`config.mk`:
```
export PLATFORM = asap7
export DESIGN_NAME = apb_master
export DESIGN_NICKNAME = d
export VERILOG_FILES = /design/src/rtl/apb_pkg.sv /design/src/rtl/apb_master.sv
export SDC_FILE = /design/constraint.sdc
export NUM_CORES = 1
export LEC_CHECK = 0
export BUFFER_PORTS_ARGS = -buffer_cell BUFx2_ASAP7_75t_R
export CORE_ASPECT_RATIO = 1.1
export CORE_UTILIZATION = 45
export CORNER = WC
export CTS_CLUSTER_SIZE = 14
export DETAILED_ROUTE_END_ITERATION = 7
export PLACE_DENSITY = 0.73
export SLEW_MARGIN = 10
export SYNTH_ARGS = -nofsm -noshare
export SYNTH_HDL_FRONTEND = slang
export SYNTH_SLANG_ARGS = --single-unit
```
`constraint.sdc`:
```
# times in ps, capacitances in fF
create_clock -name PCLK -period 955 [get_ports PCLK]
set_input_delay 143.25 -clock PCLK [delete_from_list [all_inputs] [get_ports PCLK]]
set_output_delay 143.25 -clock PCLK [all_outputs]
set_load 2 [all_outputs]
```
`src/rtl/apb_pkg.sv`:
```
`default_nettype none
// ============================================================================
//  Module      : apb_pkg
//  Description : Shared APB types and default widths for the APB requester
//                bridge and its companion slave benches.
//  Revision    : 1.0 - initial release
// ============================================================================
package apb_pkg;

    // Requester FSM states
    typedef enum logic [1:0] {
        IDLE   = 2'd0,
        SETUP  = 2'd1,
        ACCESS = 2'd2,
        RESP   = 2'd3
    } apb_state_e;

    // Default bus widths, shared with APB_Slave benches
    localparam int APB_ADDR_W = 8;
    localparam int APB_DATA_W = 32;

endpackage : apb_pkg
`default_nettype wire

```
`src/rtl/apb_master.sv`:
```
`default_nettype none
// ============================================================================
//  Module      : apb_master
//  Description : APB requester bridge. Converts a valid/ready command stream
//                into APB SETUP/ACCESS transfers and returns one response
//                (rdata, error) per command. One transfer in flight; PREADY
//                wait states honoured; optional ACCESS-phase timeout.
//  Revision    : 1.0 - initial release
// ============================================================================
module apb_master
    import apb_pkg::*;
#(
    parameter int ADDR_WIDTH     = APB_ADDR_W,
    parameter int DATA_WIDTH     = APB_DATA_W,
    parameter int TIMEOUT_CYCLES = 16
) (
    input  logic                  PCLK,
    input  logic                  PRESETn,
    // command port
    input  logic                  cmd_valid,
    output logic                  cmd_ready,
    input  logic                  cmd_write,
    input  logic [ADDR_WIDTH-1:0] cmd_addr,
    input  logic [DATA_WIDTH-1:0] cmd_wdata,
    // response port
    output logic                  rsp_valid,
    input  logic                  rsp_ready,
    output logic [DATA_WIDTH-1:0] rsp_rdata,
    output logic                  rsp_error,
    // APB requester interface
    output logic                  PSEL,
    output logic                  PENABLE,
    output logic                  PWRITE,
    output logic [ADDR_WIDTH-1:0] PADDR,
    output logic [DATA_WIDTH-1:0] PWDATA,
    input  logic [DATA_WIDTH-1:0] PRDATA,
    input  logic                  PREADY,
    input  logic                  PSLVERR
);

    apb_state_e r_state;
    apb_state_e w_state_next;

    logic                  r_psel;
    logic                  r_penable;
    logic                  r_pwrite;
    logic [ADDR_WIDTH-1:0] r_paddr;
    logic [DATA_WIDTH-1:0] r_pwdata;
    logic                  r_rsp_valid;
    logic [DATA_WIDTH-1:0] r_rsp_rdata;
    logic                  r_rsp_error;

    logic w_accept;
    logic w_complete;
    logic w_timeout;

    assign w_accept   = (r_state == IDLE) && cmd_valid;
    assign w_complete = (r_state == ACCESS) && PREADY;

    // Watchdog: counts PREADY-low ACCESS edges; expiry fires on the edge that
    // would bring the count to TIMEOUT_CYCLES. A completing edge never expires
    // because expiry requires PREADY low.
    if (TIMEOUT_CYCLES > 0) begin : g_timeout
        localparam int              c_TO_W    = $clog2(TIMEOUT_CYCLES + 1);
        localparam logic [c_TO_W-1:0] c_TO_LAST = c_TO_W'(TIMEOUT_CYCLES - 1);

        logic [c_TO_W-1:0] r_to_cnt;

        // Clear on the way into ACCESS, count stalled ACCESS edges
        always_ff @(posedge PCLK or negedge PRESETn) begin
            if (!PRESETn) begin
                r_to_cnt <= '0;
            end else if (r_state == SETUP) begin
                r_to_cnt <= '0;
            end else if ((r_state == ACCESS) && !PREADY) begin
                r_to_cnt <= r_to_cnt + c_TO_W'(1);
            end
        end

        assign w_timeout = (r_state == ACCESS) && !PREADY && (r_to_cnt == c_TO_LAST);
    end else begin : g_no_timeout
        assign w_timeout = 1'b0;
    end

    // State register
    always_ff @(posedge PCLK or negedge PRESETn) begin
        if (!PRESETn) begin
            r_state <= IDLE;
        end else begin
            r_state <= w_state_next;
        end
    end

    // Next-state decode
    always_comb begin
        w_state_next = r_state;
        case (r_state)
            IDLE:    if (cmd_valid) w_state_next = SETUP;
            SETUP:   w_state_next = ACCESS;
            ACCESS:  if (PREADY || w_timeout) w_state_next = RESP;
            RESP:    if (rsp_ready) w_state_next = IDLE;
            default: w_state_next = IDLE;
        endcase
    end

    // Registered APB and response outputs; address/data hold after a transfer
    always_ff @(posedge PCLK or negedge PRESETn) begin
        if (!PRESETn) begin
            r_psel      <= 1'b0;
            r_penable   <= 1'b0;
            r_pwrite    <= 1'b0;
            r_paddr     <= '0;
            r_pwdata    <= '0;
            r_rsp_valid <= 1'b0;
            r_rsp_rdata <= '0;
            r_rsp_error <= 1'b0;
        end else begin
            if (w_accept) begin
                r_paddr   <= cmd_addr;
                r_pwrite  <= cmd_write;
                r_pwdata  <= cmd_wdata;
                r_psel    <= 1'b1;
                r_penable <= 1'b0;
            end
            if (r_state == SETUP) begin
                r_penable <= 1'b1;
            end
            if (w_complete) begin
                r_psel      <= 1'b0;
                r_penable   <= 1'b0;
                r_rsp_valid <= 1'b1;
                r_rsp_error <= PSLVERR;
                r_rsp_rdata <= r_pwrite ? '0 : PRDATA;
            end else if (w_timeout) begin
                r_psel      <= 1'b0;
                r_penable   <= 1'b0;
                r_rsp_valid <= 1'b1;
                r_rsp_error <= 1'b1;
                r_rsp_rdata <= '0;
            end
            if ((r_state == RESP) && rsp_ready) begin
                r_rsp_valid <= 1'b0;
            end
        end
    end

    assign cmd_ready = (r_state == IDLE);
    assign PSEL      = r_psel;
    assign PENABLE   = r_penable;
    assign PWRITE    = r_pwrite;
    assign PADDR     = r_paddr;
    assign PWDATA    = r_pwdata;
    assign rsp_valid = r_rsp_valid;
    assign rsp_rdata = r_rsp_rdata;
    assign rsp_error = r_rsp_error;

endmodule : apb_master
`default_nettype wire

```
== Word level (Yosys, flattened, before mapping) ==
Index checks and enable logic that the tools add are counted.

* Word-level logic and storage cells: 52
* Output and inout port bits: 78
* Register bits: 84

* Muxes and demuxes: 20
* Equality and inequality tests: 7
* Reductions and logical operators: 14
* Add/subtract/negate cells: 1

{| class="wikitable"
|+ Operators with widths
! cell !! count
|-
| two-way mux 32 bit || 3
|-
| two-way mux 1 bit || 11
|-
| two-way mux 5 bit || 2
|-
| case mux 2 bit (4 select lines) || 1
|-
| two-way mux 2 bit || 3
|-
| nonzero test 3 bit || 2
|-
| adder 5 x 1 -> 5 bit (second input constant) || 1
|-
| == test 5 x 4 -> 1 bit (second input constant) || 1
|-
| logical AND 1 bit || 5
|-
| == test 2 bit (second input constant) || 2
|-
| inequality test 2 bit (second input constant) || 2
|-
| nonzero test 2 bit || 2
|-
| nonzero test 4 bit || 1
|-
| AND reduction 3 bit || 1
|-
| == test 2 x 1 -> 1 bit (second input constant) || 1
|-
| logical NOT 2 bit || 1
|-
| inequality test 2 x 1 -> 1 bit (second input constant) || 1
|-
| logical NOT 1 bit || 1
|-
| logical OR 1 bit || 1
|}

== Logic depth before layout (Yosys ltp) ==
Gate-level depths: netlist (run 1).

* Depth after elaboration: 6
* Gate-level depth with buffers: 6

== Least setup slack after synthesis (run 1) ==
No wires, ideal clock.

* Path type: input -> register
* Start: input port PREADY
* End: register r_rsp_rdata[23] (netlist: rsp_rdata[23])
* Stages: 6
* Arrival time: 370.5 ps
* Slack: 573.5 ps
* Setup time: 10.9 ps
* Cells stage by stage: NOR3x2 AND4x2 NAND2x2 BUFx6f AO32x1 BUFx3

* Longest elaborated chain between the ends: 4
* Elaborated cells on any way between the ends: 6
* Those cells by class: 1 x mux; 5 x reduce/logical

{| class="wikitable"
|+ Ends and longest elaborated chain
! element !! line !! text
|-
| start: declaration || apb_master.sv:37 || <nowiki>input logic PREADY,</nowiki>
|-
| logical NOT 1 bit || apb_master.sv:80 || <nowiki>assign w_timeout = (r_state == ACCESS) && !PREADY && (r_to_cnt == c_TO_LAST);</nowiki>
|-
| logical AND 1 bit (2 in series) || apb_master.sv:80 ||
|-
| nonzero test 2 bit (no source line) || n/a ||
|-
| end signal: assignment || apb_master.sv:133 || <nowiki>r_rsp_rdata <= r_pwrite ? '0 : PRDATA;</nowiki>
|-
| end: declaration || apb_master.sv:50 || <nowiki>logic [DATA_WIDTH-1:0] r_rsp_rdata;</nowiki>
|}

Parallel ways exist; a longest one is shown, timed or not.
A chain may end at the register's enable or synchronous reset.

== Worst setup path after layout (run 1) ==
* Start: register r_state[1]
* End: register r_pwdata[19] (netlist: PWDATA[19])

* Longest elaborated chain between the ends: 2

{| class="wikitable"
|+ Ends and longest elaborated chain
! element !! line !! text
|-
| start: declaration || apb_master.sv:41 || <nowiki>apb_state_e r_state;</nowiki>
|-
| start signal: assignment || apb_master.sv:90 || <nowiki>r_state <= w_state_next;</nowiki>
|-
| logical NOT 2 bit || apb_master.sv:57 || <nowiki>assign w_accept = (r_state == IDLE) && cmd_valid;</nowiki>
|-
| logical AND 1 bit || apb_master.sv:57 ||
|-
| end signal: assignment || apb_master.sv:121 || <nowiki>r_pwdata <= cmd_wdata;</nowiki>
|-
| end: declaration || apb_master.sv:48 || <nowiki>logic [DATA_WIDTH-1:0] r_pwdata;</nowiki>
|}

No other way between the ends.

==> results of run 1 <==
## cells by family after synthesis
kind of cell | Yosys count | share of synthesized area (%)
buffers and inverters | 146 | 15.6
AO/OA/AOI/OAI | 89 | 15.5
other | 1 | 0.0743
XOR/XNOR | 1 | 0.272
flip-flops | 84 | 54.1
AND/OR/NAND/NOR | 94 | 14.5
## per-layer routing
layer / part of all wire [%] / up-vias
M5: 3.9 / 0
M3: 43 / 344
M4: 17 / 65
M1: - / 1584
M2: 36 / 2143
M7: 0 / -
M6: 0 / 0
## stage by stage
stage / utilization (%) / total power, mW / hold slack [ps]
final: 56.5 / 0.355 / 81.3
after global routing: 56.5 / 0.370 / 73.5
after CTS: 56.5 / 0.357 / 78.1
after detailed placement: 55.5 / 0.316 / 102
after global placement: 55.5 / 0.313 / 103
after floorplan: - / 0.289 / 113
## area by class of cell
class / instances / area (µm²)
fillers: 677 / 56.0
flip-flops and latches: 84 / 31.8
multi-input cells: 184 / 17.8
repair buffers: 160 / 11.7
inverters: 86 / 3.92
tie cells: 84 / 3.67
well taps: 88 / 2.57
clock buffers: 11 / 1.06
clock inverters: 4 / 0.321
## synthesized netlist by cell type, drive strengths merged
| master | instances | area [µm²] |
|---|---|---|
| INV | 86 | 3.92 |
| DFFASRHQN | 84 | 31.8 |
| AND2 | 75 | 6.56 |
| BUF | 60 | 5.26 |
| AO21 | 45 | 3.94 |
| AO32 | 36 | 4.20 |
| AND3 | 6 | 0.525 |
| NAND2 | 4 | 0.408 |
| NOR2 | 3 | 0.262 |
| OAI21 | 3 | 0.350 |
| AND4 | 2 | 0.219 |
| OR3 | 2 | 0.190 |
| AOI21 | 1 | 0.117 |
| NOR3 | 1 | 0.292 |
| OA211 | 1 | 0.117 |
| OA21 | 1 | 0.102 |
| OA22 | 1 | 0.146 |
| OA33 | 1 | 0.146 |
| OR4 | 1 | 0.102 |
| TIEHI | 1 | 0.0437 |
| XNOR2 | 1 | 0.160 |
## sequential cells by signal, summed over array words and instances, names as in the netlist
register,flops
PSEL,1
PWDATA,32
rsp_rdata,32
PWRITE,1
rsp_error,1
g_timeout.r_to_cnt,5
PENABLE,1
rsp_valid,1
r_state,2
PADDR,8
## power groups by stage
stage / clock, mW / combinational (mW) / sequential (mW)
after floorplan: 0 / 0.148 / 0.142
after global placement: 0 / 0.168 / 0.145
after detailed placement: 0 / 0.170 / 0.145
after CTS: 0.0432 / 0.171 / 0.143
after global routing: 0.0456 / 0.180 / 0.145
final: 0.0424 / 0.169 / 0.143
## worst max path at each step
stage,endpoint,slack [ps],depth (start not counted)
6_report,PWDATA[19]$_DFFE_PN0P_,378,4
5_1_grt,PWDATA[20]$_DFFE_PN0P_,354,4
4_1_cts,PWDATA[20]$_DFFE_PN0P_,390,4
3_5_place_dp,PWDATA[20]$_DFFE_PN0P_,402,4
3_3_place_gp,PWDATA[16]$_DFFE_PN0P_,411,5
2_1_floorplan,rsp_rdata[23]$_DFFE_PN0P_,574,6
==> results_dict.tcl, run 1 <==
set metrics [dict create \
    wl_m4_um 194 \
    viasPerCell 5.90 \
    crit_path_start_kind "flip-flop" \
    post-place-ws_ps 402 \
    wl_m3_um 504 \
    start_util_pct 45.7 \
    ys_types 28 \
    peakVddDrop_mv 1.76 \
    cellLeakagePower_nw 695 \
    rr_worst_depth 4 \
    rsz0062_at_grt "no" \
    cts_root_buf "BUFx4" \
    final_cells 701 \
    drv_slew 0 \
    crit_buf_inv 2 \
    syn_inst 415 \
    p_sw_share_pct 36.0 \
    vias 4136 \
    drc 0 \
    clk_pin_slew_ps 37 \
    grt-ovfl-total 0 \
    most-common-layout-cells "BUFx2, DFFASRHQNx1, TIEHIx1, INVx1, AND2x2" \
    finalSetupViolCount 0 \
    worst_slack_ps 378 \
    ys_warn_count 1 \
    wl_m2_um 423 \
    p_switching_mw 0.128 \
    final_area_um2 72.9 \
    busiest_layer "M2" \
    worstMarginPinSlew_ps 245 \
    finalWirelength_um 1170 \
    crit_chain "AND3x1 > BUFx2 > INVx2 > AO21x1" \
    track_usage_pct 8.09 \
    synth_area_per_cell_um2 0.142 \
    drt_iter0_markers 150 \
    clock_skew_ps 6.90 \
    cts_setup_buffers 0 \
    combPwrFrac_pct 47.8 \
    r2r_end "PWDATA[19]$_DFFE_PN0P_" \
    avgRoutedWirePerCell_um 1.67 \
    finalHoldViolations 0 \
    clock_sinks 84 \
    timing.rr.start "r_state[1]$_DFFE_PN0P_" \
    critical_path_arrival_ps 663 \
    dr.pass1.iters 3 \
    core-area_um2 129 \
    outcome "finished, final reports clean" \
    synth_seq_cells 84 \
    min_period_ps 577 \
    crit_type "reg -> reg" \
    p_int_mw 0.226 \
    layout_commonest_cell "BUFx2" \
    dp.cells 686 \
    synth_area_um2 58.9 \
    cts.path.max_buffers 2 \
    end_kind "flip-flop" \
    place_area_um2 71.5 \
    fmax_mhz 1730 \
    min_to "rsp_rdata[9]$_DFFE_PN0P_" \
    grt_util_m4_pct 5.03 \
    ant_nets 0 \
    power_density_mw_per_mm2 4870 \
    min-delay-start "PRDATA[9]" \
    clk_latency_ps 92 \
    rrSetupSlack_ps 378 \
    cts.htree.levels 3 \
    m3_usage_pct 14.5 \
    grt_pass1_wl_um 1920 \
    place_congestion 0.553 \
    critPathSlowestCell "DFFASRHQNx1" \
    cap_viol_max_count 0 \
    critical_path.max_stage_delay_ps 153 \
    numCtsBuffers 9 \
    yosysSeqAreaShare_pct 54.1 \
    cp.required_ps 1040 \
    hold_buffers 0 \
    antenna_cells 0 \
    m2_usage_pct 17.7 \
    io_buffers 156 \
    dp_hpwl_um 883 \
    relSlewSlack_pct 23.5 \
    io-pin-count 157 \
    tns_ps 0 \
    hold_class "in -> reg" \
    syn_to_final_growth_pct 23.8 \
    path_max_fanout 44 \
    crit_start "r_state[1]$_DFFE_PN0P_" \
    grt_max_degree 64 \
    die_area_um2 181 \
    drive_gt1_share_pct 43.7 \
    fin_crit_sh_pct 60.5 \
    p_clk_share_pct 11.9 \
    cts_resized 0 \
    cts_tree "done" \
    die_w_um 12.9 \
    rows 44 \
    nNetsFinal 688 \
    grt_pass1_vias 4121 \
    crit_family "buffers and inverters" \
    hold_path_depth 2 \
    seq_power_share_pct 40.3 \
    die_height_um 14.0 \
]
Note: power is estimated with default switching activity, not from simulation.
==> run 2: changes to the inputs <==
==> constraint.sdc (replaced) <==
# times in ps, capacitances in fF
create_clock -name PCLK -period 590 [get_ports PCLK]
set_input_delay 88.5 -clock PCLK [delete_from_list [all_inputs] [get_ports PCLK]]
set_output_delay 88.5 -clock PCLK [all_outputs]
set_load 2 [all_outputs]
==> run 2 against run 1 <==
Register-to-register slack got worse by 230 ps. Non-clock buffer count rose by 1. Clock power rose by 93%. Critical path type is now reg -> out. Worst setup slack got worse by 230 ps. Utilization rose by 0.37 points. Final cell count rose by 0.29%.
==> results_dict.tcl, run 2 (synthesized netlist as in run 1, its figures left out) <==
set metrics [dict create \
    cts_resized 0 \
    drive_gt1_share_pct 43.9 \
    track_usage_pct 8.10 \
    cpMostUsedCell "BUFx2" \
    dr.pass1.iters 3 \
    fin_crit_sh_pct 75.3 \
    layout_commonest_cell "BUFx2" \
    drv_slew 0 \
    finalHoldViolations 0 \
    fmax_mhz 2250 \
    drt_iter0_markers 162 \
    place_congestion 0.567 \
    critPathSlowestCell "DFFASRHQNx1" \
    fill_cells 673 \
    grt-ovfl-total 0 \
    antenna_cells 0 \
    p_total_mw 0.587 \
    rsz0062_at_grt "no" \
    relSlewSlack_pct 20.6 \
    worstMarginPinSlew_ps 254 \
    path_max_fanout 8 \
    clock_sinks 84 \
    die_w_um 12.9 \
    wl_m4_um 212 \
    end_kind "primary output" \
    io-pin-count 157 \
    rows 44 \
    finalSetupViolCount 0 \
    die_height_um 14.0 \
    drc 0 \
    clk_latency_ps 92 \
    cts.htree.levels 3 \
    post-place-ws_ps 162 \
    cap_viol_max_count 0 \
    cts_setup_buffers 0 \
    outcome "finished, final reports clean" \
    cts_tree "done" \
    ant_nets 0 \
    cp.required_ps 501 \
    hold_buffers 0 \
    crit_chain "BUFx2 > AND2x2 > BUFx2" \
    min_period_ps 444 \
    dp_hpwl_um 871 \
    most-common-layout-cells "BUFx2, DFFASRHQNx1, TIEHIx1, INVx1, AND2x2" \
    avgRoutedWirePerCell_um 1.70 \
    grt_pass1_wl_um 1900 \
    cellLeakagePower_nw 705 \
    core-area_um2 129 \
    wl_m3_um 490 \
    viasPerCell 6.06 \
    io_buffers 156 \
    peakVddDrop_mv 2.99 \
    critical_path.max_stage_delay_ps 130 \
    cts.path.max_buffers 2 \
    vias 4262 \
    syn_to_final_growth_pct 24.6 \
    crit_type "reg -> out" \
    finalWirelength_um 1200 \
    tns_ps 0 \
    clk_pin_slew_ps 37 \
    cts_root_buf "BUFx4" \
    clock_skew_ps 6.05 \
    hold_class "in -> reg" \
    grt_pass1_vias 4007 \
    worst_slack_ps 146 \
    wl_m2_um 440 \
    critical_path_arrival_ps 355 \
    numCtsBuffers 9 \
    crit_path_start_kind "flip-flop" \
    grt_max_degree 66 \
    nNetsFinal 689 \
    power_density_mw_per_mm2 8000 \
    start_util_pct 45.7 \
    die_area_um2 181 \
]
-- run 2: cell types whose count changed in the layout (fill, tap and decap cells not counted), sizes merged --
cell,change
BUF,+3
INV,-1
-- run 2: area by class of cell --
class / count / area (µm²) / share of cell area (%)
sequential: 84 / 31.8 / 43.4
tie: 84 / 3.67 / 5.01
timing repair buffer: 161 / 11.8 / 16.1
clock buffer: 13 / 1.55 / 2.11
inverter: 86 / 3.92 / 5.34
multi-input combinational: 184 / 17.8 / 24.3
clock inverter: 3 / 0.219 / 0.298
tap: 88 / 2.57 / 3.50
-- run 2: critical path, delay by kind of cell (launching register included) --
kind          cells  cell delay [ps]
buf+inv           2               95
flops             1              130
simple gates      1               38
-- run 2: worst paths after layout --
path,start,end,slack [ps],cells past startpoint
worst max register to register,r_state[1]$_DFFE_PN0P_,rsp_rdata[8]$_DFFE_PN0P_,151,4
max in group asynchronous,PRESETn,rsp_rdata[3]$_DFFE_PN0P_,403,2
min in group asynchronous,PRESETn,rsp_rdata[28]$_DFFE_PN0P_,33,1
worst max-delay path,r_state[0]$_DFFE_PN0P_,cmd_ready,146,3
worst min-delay path,PRDATA[5],rsp_rdata[5]$_DFFE_PN0P_,27,2
worst min register to register,PADDR[6]$_DFFE_PN0P_,PADDR[6]$_DFFE_PN0P_,101,2
-- run 2: power breakdown --
group,internal [mW],switching (mW)
combinational,0.134,0.141
sequential,0.206,0.0234
clock,0.0389,0.0431
-- run 2: per-layer routing --
metal / GRT usage [%] / share of wire [%]
M2: 19.2 / 37
M3: 13.0 / 41
M4: 5.19 / 18
M5: 3.20 / 4.4
M6: 0 / 0
M7: 0 / 0
-- run 2: through the flow --
stage	utilization [%]	cell area, µm²	hold WS [ps]	std cells
2_1_floorplan	-	62.5	60.3	498
3_3_place_gp	55.6	71.6	102	687
3_5_place_dp	55.6	71.6	102	687
4_1_cts	56.9	73.4	23.5	703
5_1_grt	56.9	73.4	20.3	703
6_report	56.9	73.4	26.7	703
==> run 3: changes to the inputs <==
--- a/config.mk
+++ b/config.mk
@@ -5,6 +5,7 @@
 export SDC_FILE = /design/constraint.sdc
 export NUM_CORES = 1
 export LEC_CHECK = 0
+export ABC_AREA = 1
 export BUFFER_PORTS_ARGS = -buffer_cell BUFx2_ASAP7_75t_R
 export CORE_ASPECT_RATIO = 1.1
 export CORE_UTILIZATION = 45
==> constraint.sdc (replaced) <==
# times in ps, capacitances in fF
create_clock -name PCLK -period 460 [get_ports PCLK]
set_input_delay 69 -clock PCLK [delete_from_list [all_inputs] [get_ports PCLK]]
set_output_delay 69 -clock PCLK [all_outputs]
set_load 2 [all_outputs]
==> run 3 against run 2 <==
Synthesized cell count rose by 0.72%. Global-route usage rose by 0.76 points. Critical path depth did not move. Die area fell by 0.24%. Combinational power rose by 39%. Clock skew rose by 1.2 ps. Final cell count rose by 6.1%. First-iteration DRC count fell by 36%. Wire length rose by 6.7%. Power rose by 35%. Sequential share of layout area fell by 1.9 points. Register-to-register slack got worse by 87 ps.
==> results_dict.tcl, run 3 <==
set metrics [dict create \
    async_flop_share_pct 100 \
    synth_area_um2 58.7 \
    nNetsFinal 734 \
    track_usage_pct 8.86 \
    cp.required_ps 391 \
    grt-ovfl-total 0 \
    crit_path_start_kind "flip-flop" \
    cts.htree.levels 3 \
    regArea_um2 31.8 \
    ys_warn_count 1 \
    yosysMostFrequentCell "INVx1" \
    die_height_um 14.0 \
    end_kind "primary output" \
    rows 44 \
    io_buffers 156 \
    fill_cells 715 \
    path_max_fanout 35 \
    dp.cells 729 \
    hold_class "in -> async" \
    dp_hpwl_um 991 \
    ys.flop_type "DFFASRHQNx1" \
    fin_crit_sh_pct 95.6 \
    cts.path.max_buffers 2 \
    most-common-layout-cells "BUFx2, INVx1, DFFASRHQNx1, TIEHIx1, AO21x1" \
    wl_m3_um 614 \
    final_cells 746 \
    tns_ps 0 \
    drive_gt1_share_pct 30.4 \
    wl_m4_um 145 \
    finalWirelength_um 1280 \
    syn_inst 418 \
    numCtsBuffers 9 \
    fmax_mhz 2270 \
    layout_commonest_cell "BUFx2" \
    synth_area_per_cell_um2 0.141 \
    clk_pin_slew_ps 37 \
    multi_input_area_um2 19.2 \
    critical_path_arrival_ps 371 \
    cts_root_buf "BUFx4" \
    clk_latency_ps 92 \
    power_density_mw_per_mm2 10400 \
    finish.utilization_pct 59.6 \
    cap_viol_max_count 0 \
    antenna_cells 0 \
    crit_start "r_state[1]$_DFFE_PN0P_" \
    synth_seq_cells 84 \
    drc 0 \
    endpoint "cmd_ready" \
    die_w_um 12.9 \
    rrSetupSlack_ps 64 \
    outcome "finished, final reports clean" \
    finalHoldViolations 0 \
    die_area_um2 180 \
    clock_sinks 84 \
    ant_nets 0 \
    timing.rr.start "r_state[1]$_DFFE_PN0P_" \
    io-pin-count 157 \
    rr_worst_depth 6 \
    synth_top_area_share_pct 54.2 \
    p_total_mw 0.795 \
    drv_slew 0 \
    syn_to_final_growth_pct 30.7 \
    synth.area.top_cells "DFFASRHQNx1, INVx1, OAI21x1" \
    cts_tree "done" \
    cellLeakagePower_nw 699 \
    relSlewSlack_pct 44.2 \
    yosys.area.top_type "DFFASRHQNx1" \
    vias 4435 \
    r2r_end "rsp_rdata[9]$_DFFE_PN0P_" \
    grt_pass1_vias 4398 \
    place_congestion 0.557 \
    worstMarginPinSlew_ps 179 \
    wl_m2_um 413 \
    drt_iter0_markers 104 \
    viasPerCell 5.95 \
    peakVddDrop_mv 5.12 \
    rsz0062_at_grt "no" \
    grt_max_degree 49 \
    avgRoutedWirePerCell_um 1.71 \
    grt_pass1_wl_um 2050 \
    finalSetupViolCount 0 \
    ys_types 26 \
    crit_type "reg -> out" \
    start_util_pct 45.6 \
    netlist_top_cells_count "INVx1, DFFASRHQNx1, AO21x1" \
    dr.pass1.iters 4 \
    clock_skew_ps 7.30 \
    yosysSeqAreaShare_pct 54.2 \
    min_period_ps 440 \
    core-area_um2 129 \
]
run 3: cell types whose count changed in the layout (fill, tap and decap cells not counted), sizes merged, moves of 3 or more:
cell   change
BUF        +7
OR4       +31
INV       +31
AOI21      +7
OAI21     +34
AO32      -36
NAND2      +7
AND2      -73
AO21       -3
AND3      +36
NOR2       +7
run 3: worst min path at each step:
| stage | from | to | slack, ps | cells after the start |
|---|---|---|---|---|
| 5_1_grt | rsp_ready | rsp_valid$_DFFE_PN0P_ | 3 | 3 |
| 2_1_floorplan | PRESETn | PADDR[0]$_DFFE_PN0P_ | 41 | 0 |
| 3_5_place_dp | rsp_rdata[22]$_DFFE_PN0P_ | rsp_rdata[22]$_DFFE_PN0P_ | 82 | 1 |
| 6_report | PRESETn | g_timeout.r_to_cnt[2]$_DFFE_PN0P_ | 5 | 1 |
| 4_1_cts | PSLVERR | rsp_error$_DFFE_PN0P_ | 0.1 | 3 |
| 3_3_place_gp | rsp_rdata[6]$_DFFE_PN0P_ | rsp_rdata[6]$_DFFE_PN0P_ | 82 | 1 |
run 3: area by class of cell:
cell class | instances | share of cell area [%]
tie cells | 84 | 4.78
multi-input cells | 189 | 25.0
flip-flops and latches | 84 | 41.5
repair buffers | 168 | 16.3
inverters | 119 | 6.95
well taps | 88 | 3.34
clock buffers | 13 | 2.01
clock inverters | 1 | 0.0949
run 3: where the power goes:
group | internal (mW) | leakage [nW] | total, mW | switching, mW
Combinational | 0.163 | 482 | 0.384 | 0.220
Sequential | 0.270 | 189 | 0.311 | 0.0405
Clock | 0.0484 | 27.7 | 0.100 | 0.0520
run 3: metal layers:
layer	GRT usage (%)	vias up	part of all wire (%)
M4	3.36	110	11
M6	0	0	0
M5	5.22	0	8.1
M7	0	-	0
M1	-	1698	-
M2	18.5	2311	32
M3	16.7	316	48
run 3: what timing repair did:
action	4_1_cts	5_1_grt
hold buffers	0	1
gates resized for setup	0	0
hold endpoints to repair	0	1
setup endpoints to repair	1	0
setup buffers	2	0
run 3: cell families after synthesis:
family	after synthesis	synth area share, %
other	1	0.0745
AO/OA/AOI/OAI	90	15.8
AND/OR/NAND/NOR	99	16.9
buffers and inverters	144	13.0
flip-flops	84	54.2
run 3: critical path: stages (launching register included):
cell	delay [ps]
DFFASRHQNx1	101
AND2x4	49
BUFx5	59
BUFx2	54
run 3: through the flow:
step	setup slack (ps)	hold WS, ps	area, µm²
final	20.4	5.23	76.8
after global routing	7.04	2.54	76.8
after CTS	26.0	0.127	76.7
after detailed placement	54.8	82.5	75.0
after global placement	62.8	81.9	75.0
after floorplan	114	40.8	62.4
